$ cat src/rtl/regfile_nrd_pkg.sv
// Shared types and helpers for the SPARC register-file slice.
package sparc_rf_pkg;

  localparam int RF_WIDTH = 32;
  localparam int RF_NREGS = 32;

  typedef logic [RF_WIDTH-1:0] rf_word_t;

  // An address bus is never narrower than one bit, even for a 2-entry file.
  function automatic int clog2_safe(input int n);
    return (n <= 2) ? 1 : $clog2(n);
  endfunction

endpackage

$ cat src/rtl/regfile_nrd_if.sv
// Write port plus NRD flattened read ports of the register file.
interface regfile_nrd_if
  import sparc_rf_pkg::*;
#(
  parameter int WIDTH = RF_WIDTH,
  parameter int NREGS = RF_NREGS,
  parameter int NRD   = 2
);
  localparam int AW = clog2_safe(NREGS);

  logic                 we;
  logic [AW-1:0]        waddr;
  logic [WIDTH-1:0]     wdata;
  logic [NRD-1:0]       re;
  logic [NRD*AW-1:0]    raddr;
  logic [NRD*WIDTH-1:0] rdata;
  logic [NRD-1:0]       rvalid;
  logic [NRD-1:0]       rerr;

  modport master (
    output we, waddr, wdata, re, raddr,
    input  rdata, rvalid, rerr
  );

  modport slave (
    input  we, waddr, wdata, re, raddr,
    output rdata, rvalid, rerr
  );

endinterface

$ cat src/rtl/regfile_nrd_mux_nx1.sv
// Combinational N:1 word selector; out-of-range selects give zero and raise oor.
module mux_nx1 #(
  parameter int N  = 32,
  parameter int W  = 32,
  parameter int SW = 5
) (
  input  logic [N*W-1:0] din,
  input  logic [SW-1:0]  sel,
  output logic [W-1:0]   dout,
  output logic           oor
);

  always_comb begin
    dout = '0;
    oor  = 1'b1;
    if (int'(sel) < N) begin
      dout = din[int'(sel)*W +: W];
      oor  = 1'b0;
    end
  end

endmodule

$ cat src/rtl/regfile_nrd.sv
// WIDTH x NREGS flop register file, one write port, NRD registered read ports.
// Define REGFILE_BYPASS_EN to forward same-cycle write data to matching reads.
module regfile_nrd
  import sparc_rf_pkg::*;
#(
  parameter int WIDTH   = RF_WIDTH,
  parameter int NREGS   = RF_NREGS,
  parameter int NRD     = 2,
  parameter bit ZERO_R0 = 1'b1
) (
  input  logic          clk,
  input  logic          reset,
  regfile_nrd_if.slave  rf
);

  localparam int AW = clog2_safe(NREGS);

`ifdef REGFILE_BYPASS_EN
  localparam bit BYPASS = 1'b1;
`else
  localparam bit BYPASS = 1'b0;
`endif

  logic [NREGS-1:0][WIDTH-1:0] regs_q;
  logic [NREGS-1:0][WIDTH-1:0] rd_src;
  logic                        wr_ok;

  logic [NRD-1:0][WIDTH-1:0]   mux_dout;
  logic [NRD-1:0]              mux_oor;
  logic [NRD-1:0]              byp_hit;

  logic [NRD-1:0][WIDTH-1:0]   rdata_q, rdata_d;
  logic [NRD-1:0]              rvalid_q, rvalid_d;
  logic [NRD-1:0]              rerr_q, rerr_d;

  // Writes to missing registers or to a hardwired r0 are dropped.
  assign wr_ok = rf.we && (int'(rf.waddr) < NREGS) &&
                 !(ZERO_R0 && (rf.waddr == '0));

  always_ff @(posedge clk) begin
    if (reset) begin
      regs_q <= '0;
    end else if (wr_ok) begin
      regs_q[rf.waddr] <= rf.wdata;
    end
  end

  always_comb begin
    rd_src = regs_q;
    if (ZERO_R0) rd_src[0] = '0;
  end

  for (genvar p = 0; p < NRD; p++) begin : g_port
    logic [AW-1:0] addr;
    assign addr = rf.raddr[p*AW +: AW];

    mux_nx1 #(
      .N  (NREGS),
      .W  (WIDTH),
      .SW (AW)
    ) u_mux (
      .din  (rd_src),
      .sel  (addr),
      .dout (mux_dout[p]),
      .oor  (mux_oor[p])
    );

    // wr_ok already excludes r0 and out-of-range targets.
    assign byp_hit[p] = BYPASS && wr_ok && (addr == rf.waddr);
  end

  always_comb begin
    rdata_d  = rdata_q;
    rvalid_d = '0;
    rerr_d   = '0;
    for (int p = 0; p < NRD; p++) begin
      if (rf.re[p]) begin
        rvalid_d[p] = 1'b1;
        rerr_d[p]   = mux_oor[p];
        rdata_d[p]  = byp_hit[p] ? rf.wdata : mux_dout[p];
      end
    end
  end

  always_ff @(posedge clk) begin
    if (reset) begin
      rdata_q  <= '0;
      rvalid_q <= '0;
      rerr_q   <= '0;
    end else begin
      rdata_q  <= rdata_d;
      rvalid_q <= rvalid_d;
      rerr_q   <= rerr_d;
    end
  end

  assign rf.rdata  = rdata_q;
  assign rf.rvalid = rvalid_q;
  assign rf.rerr   = rerr_q;

endmodule

$ cat src/flat_wrapper.sv
// flat-port wrapper written by rule: the top's interface ports become plain ports
module regfile_nrd_flat import sparc_rf_pkg::*;
#(
  parameter int WIDTH   = RF_WIDTH,
  parameter int NREGS   = RF_NREGS,
  parameter int NRD     = 2,
  parameter bit ZERO_R0 = 1'b1
)
  (clk, reset, rf_we, rf_waddr, rf_wdata, rf_re, rf_raddr, rf_rdata, rf_rvalid, rf_rerr);
  regfile_nrd_if #(.WIDTH(WIDTH), .NREGS(NREGS), .NRD(NRD)) rf_i ();
  input  logic clk;
  input  logic reset;
  input wire logic [$bits(rf_i.we)-1:0] rf_we;
  input wire logic [$bits(rf_i.waddr)-1:0] rf_waddr;
  input wire logic [$bits(rf_i.wdata)-1:0] rf_wdata;
  input wire logic [$bits(rf_i.re)-1:0] rf_re;
  input wire logic [$bits(rf_i.raddr)-1:0] rf_raddr;
  output wire logic [$bits(rf_i.rdata)-1:0] rf_rdata;
  output wire logic [$bits(rf_i.rvalid)-1:0] rf_rvalid;
  output wire logic [$bits(rf_i.rerr)-1:0] rf_rerr;
  assign rf_i.we = rf_we;
  assign rf_i.waddr = rf_waddr;
  assign rf_i.wdata = rf_wdata;
  assign rf_i.re = rf_re;
  assign rf_i.raddr = rf_raddr;
  assign rf_rdata = rf_i.rdata;
  assign rf_rvalid = rf_i.rvalid;
  assign rf_rerr = rf_i.rerr;
  regfile_nrd #(.WIDTH(WIDTH), .NREGS(NREGS), .NRD(NRD), .ZERO_R0(ZERO_R0)) u_core (.clk(clk), .reset(reset), .rf(rf_i));
endmodule
$ cat config.mk
export PLATFORM = ihp-sg13g2
export DESIGN_NAME = regfile_nrd_flat
export DESIGN_NICKNAME = d
export VERILOG_FILES = /design/src/rtl/regfile_nrd_pkg.sv /design/src/rtl/regfile_nrd_if.sv /design/src/rtl/regfile_nrd_mux_nx1.sv /design/src/rtl/regfile_nrd.sv /design/src/flat_wrapper.sv
export SDC_FILE = /design/constraint.sdc
export NUM_CORES = 2
export LEC_CHECK = 0
export BUFFER_PORTS_ARGS = -buffer_cell sg13g2_buf_2
export CAP_MARGIN = 10
export CELL_PAD_IN_SITES_DETAIL_PLACEMENT = 1
export CELL_PAD_IN_SITES_GLOBAL_PLACEMENT = 2
export CORE_MARGIN = 22
export CORE_UTILIZATION = 49
export CTS_BUF_LIST = sg13g2_buf_4
export DETAILED_ROUTE_END_ITERATION = 8
export PLACE_DENSITY = 0.93
export SLEW_MARGIN = 5
export SYNTH_ARGS = -nofsm -noshare
export SYNTH_HDL_FRONTEND = slang
export SYNTH_HIERARCHICAL = 1
export SYNTH_SLANG_ARGS = --single-unit
$ cat constraint.sdc
create_clock -name clk -period 1.4 [get_ports clk]
set_clock_uncertainty 0.1 [all_clocks]
set_input_delay 0.28 -clock clk [delete_from_list [all_inputs] [get_ports clk]]
set_output_delay 0.28 -clock clk [all_outputs]
set_load 0.01 [all_outputs]
# --- Word-level counts from Yosys, hierarchy flattened ---
# Index checks and enable logic that the tools add are counted.
word_totals:
  ff_bits: 1090
  latch_bits: 0
  mem_bits_rw: 0
  romBits: 0
  in_bits: 52
  out_inout_bits: 68
  word_cells: 48
  mem_count: 0
classes:
  addsub: 0
  multipliers: 0
  div_mod_pow: 0
  n_lt_le_gt_ge: 2
  n_eq_ne: 0
  shifts: 2
  mux: 5
  bitwise: 0
  n_reduce_logical: 4
op_table:
  columns: ["op", "n"]
  rows:
  - ["$shiftx 1024x11->32", 2]
  - ["$bwmux 1024", 1]
  - ["$demux 32 s5", 1]
  - ["$mux 32", 1]
  - ["$lt 5x6->1 const B", 1]
  - ["$ge 5x1->1 const B", 1]
  - ["$logic_not 5->1", 1]
  - ["$logic_and 1x1->1", 2]
  - ["$mux 1", 2]
  - ["$logic_not 1->1", 1]

# --- Logic depth before layout (Yosys ltp) ---
logic_depth:
  depth_word: 5
  ltp_mapped: 10
  mapped_depth_nobuf: 6

# --- Hierarchy ---
# Netlist, hierarchy kept.
by_module_without_submodules:
  columns: ["module", "instances", "cells_each", "area_each_um2", "seq_area_each_um2"]
  rows:
  - ["regfile_nrd", 1, 3719, 88579.0, 51928.1]
  - ["mux_nx1", 2, 745, 16128.2, 0.0]

# --- Worst setup path after synthesis ---
# Ideal clock, no wire load.
synth_path:
  kind: "input -> register"
  from: "in rf_raddr[5]"
  to: "reg u_core.rdata_q (netlist bit u_core/rf.rdata[50])"
  setup_ns: 0.124
  arrival_ns: 1.107
  required_time_ns: 1.176
  path_slack_ns: 0.069
  path_stages: 9
  n_path_buf: 3
  path_cell_list: "buf_8 -> buf_16 -> buf_16 -> mux4_1 -> mux4_1 -> nor2_2 -> nor4_2 -> nand2_1 -> a21oi_1"
synth_rtl:
  columns: ["item", "line", "source"]
  rows:
  - ["from (decl)", "flat_wrapper.sv:17", "input wire logic [$bits(rf_i.raddr)-1:0] rf_raddr;"]
  - ["to (signal assigned)", "regfile_nrd.sv:91", "rdata_q <= rdata_d;"]
  - ["to (decl)", "regfile_nrd.sv:32", "logic [NRD-1:0][WIDTH-1:0] rdata_q, rdata_d;"]

==> metrics.yaml <==
clock_network:
  clock-sinks: 1060
  htreeDepth: 5
  clk_latency_ns: 0.72
  cts.path.max_buffers: 4
  cts_root_buffer: "buf_4"
  clk_pin_slew_worst_paths_ns: 0.05
  numCtsBuffers: 243
  cts_tree: "built"
min_path:
  hold_path_class: "input port to register"
flow_run:
  maxCapViolCount: 0
critical_path:
  crit_buf_inv: 7
  cp_max_fo: 8
  cp.arrival_ns: 2.03
  slowest_stage: "dlygate4sd3_1"
  crit_chain: "buf_2 -> buf_16 -> buf_1 -> dlygate4sd3_1 -> buf_8 -> nor2b_1 -> dlygate4sd3_1 -> mux2_1 -> dlygate4sd3_1"
  critical_path_class: "input port to register"
  crit_path_start_kind: "input port"
  cp.required_ns: 1.89
  endpoint_kind: "register"
  crit_path_frequent_cell: "dlygate4sd3_1"
  crit_family: "buffers and inverters"
  slowest_delay_ns: 0.41
power_and_ir_drop:
  sequentialPowerShare_pct: 65.4
  intPower_mw: 51.74
  p_clk_share_pct: 23.8
  cellPowerDensity_nw_per_um2: 443.2
  max-vdd-ir-drop_mv: 15.40
  p_sw_share_pct: 18.34
  p_comb_share_pct: 10.9
  p_leak_nw: 6749
  p_total_mw: 63.37
  switchingPower_mw: 11.62
grt:
  grt_max_degree: 17
  grtUsageTotal_pct: 13.38
  grt_pass1_wl_mm: 441.2
  grt.overflow.total: 0
  grt_pass1_vias: 49440
  antenna_found_initial: 5
sta:
  max_slew_margin_pct: 83.37
  min_period_ns: 1.533
  tightestPinTransition_ns: 0.4171
  fin_ws_ns: -0.1332
  fin_setup_tns_ns: -1.125
  setup_viol: 34
  hold_ws_ns: 0.01252
  rsz0062_at_grt: "true"
  fanout_violations: 1
  hold_violations: 0
  fmax_mhz: 652.2
  post-route-period-util_pct: 109.5
  slew_viol_final: 0
place:
  pre_cts_ws_ns: -0.7501
  io_buffers: 119
  hpwl_mm: 239.1
  gp_congestion: 0.4849
  placed_cell_area_um2: 136400
  place_inst: 7007
final_layout:
  final_cell_area_um2: 143000
  area_growth_pct: 18.33
  final_nets: 7425
  stdcell_count: 7488
  fin_util_pct: 58.18
  num_antenna_cells: 0
  num-fill-cells: 14670
  drive_above_1_share_pct: 17.65
route:
  wl_per_cell_um: 41.52
  vias_per_cell: 6.324
  routed-wl-metal3_mm: 131.6
  dr_wl_metal4_mm: 12.95
  via_count: 47354
  first_pass_iters: 5
  wl_metal2_mm: 166.3
  antenna_left: 0
  drt-initial-drc-count: 2803
  totalWireLength_mm: 310.9
  drc: 0
die:
  die_h_um: 540.6
  core_area_um2: 245800
  dieArea_um2: 292200
  start_util_pct: 49.17
  dieWidth_um: 540.6
  tap_cells: 0
  ioPinCount: 120
  rows: 131
logic_synthesis:
  synth_cell_types: 33
  yosysWarnings: 6
  synth_top_area_share_pct: 42.97
  synth.cell_area_um2: 120800
  yosysMostFrequentCell: "mux2_1"
  syn_inst: 5209
  netlist_top_cells_area: "dfrbpq_1, mux2_1, mux4_1"
  synth_top_area_cell: "dfrbpq_1"
  netlist_top_cells_count: "mux2_1, dfrbpq_1, nor2b_1"
  syn_avg_cell_area_um2: 23.20
  synthFlopType: "dfrbpq_1"
  ys_seq_elements: 1060
  synth.yosys.seq_area_share_pct: 42.97
outcome:
  status: "finished with violations"
  violations: "fanout limit, setup timing"
==> worst reg2reg max path, stage by stage, from the launching register on <==
cell and delay (ns):
dfrbpq_1 0.21, mux4_1 0.21, nor2b_1 0.20, nor4_2 0.09
nor4_2 0.16, buf_2 0.11, nand2_1 0.06, a21oi_1 0.07
==> cell families after synthesis <==
logic type	after synthesis	share of synthesized area [%]
compound gates	282	2.123
simple gates	1665	13.04
buf+inv	616	10.52
flops	1060	42.97
mux	1582	31.32
other cells	4	0.02402
==> worst paths after layout <==
| path | endpoint | slack (ns) | startpoint | depth (start not counted) |
|---|---|---|---|---|
| hold / removal | u_core/rf.rdata[33] | 0.01 | reset | 5 |
| hold reg to reg | u_core/rf.rdata[45] | 0.23 | u_core/rf.rdata[45] | 2 |
| setup / recovery | u_core/rd_src[599] | -0.13 | reset | 9 |
| setup reg to reg | u_core/rf.rdata[7] | 0.08 | u_core/rd_src[615] | 7 |
==> routing by layer <==
layer | global-route usage [%] | share of wire (%)
Metal5 | 0 | 0.021
Metal4 | 0.7278 | 4.2
Metal3 | 20.53 | 42
Metal2 | 33.55 | 53
==> state kept, by name (all words and copies together), names as in the netlist <==
signal,cells
u_core/rd_src,992
u_core/rf.rdata,64
u_core/rf.rerr,2
u_core/rf.rvalid,2
==> cell type report <==
class                      instances  area (um^2)  area share (%)
clock buffer                     245         3556           2.487
tie                             1126         8172           5.715
sequential                      1060        52030           36.39
multi-input combinational       3529        56170           39.29
timing repair buffer            1409        22340           15.62
clock inverter                   115        687.7          0.4809
inverter                           4        25.40         0.01777
==> power by group through the flow <==
stage / clock network [mW] / logic (mW) / registers, mW
floorplan: 0 / 4.49 / 41.9
global placement: 0 / 6.39 / 41.9
detailed placement: 0 / 6.48 / 42.0
CTS: 14.9 / 6.73 / 41.4
global route: 16.2 / 7.25 / 41.4
finish: 15.1 / 6.89 / 41.4
==> layout by cell type, fill, tap and decap left out, types with 11 or more instances in the layout <==
cell type,count
a21oi_1,64
buf_1,446
buf_16,76
buf_2,238
buf_4,394
buf_8,437
dfrbpq_1,1005
dfrbpq_2,55
dlygate4sd3_1,62
inv_1,89
inv_2,27
mux2_1,1124
mux4_1,458
nand2_1,70
nand2b_1,70
nand3_1,27
nor2_1,126
nor2_2,14
nor2b_1,1032
nor2b_2,11
nor4_1,25
nor4_2,59
o21ai_1,216
or2_1,186
or4_1,12
tiehi,1060
tielo,66
==> repair_timing <==
| item | 4_1_cts | 5_1_grt |
|---|---|---|
| resized for setup | 101 | 23 |
| pin swaps | 0 | 2 |
| hold buffers | 56 | 7 |
| setup buffers | 49 | 9 |
| hold endpoints to repair | 1042 | 31 |
| endpoints found under the setup margin | 68 | 75 |
(Power assumes the default switching activity.)
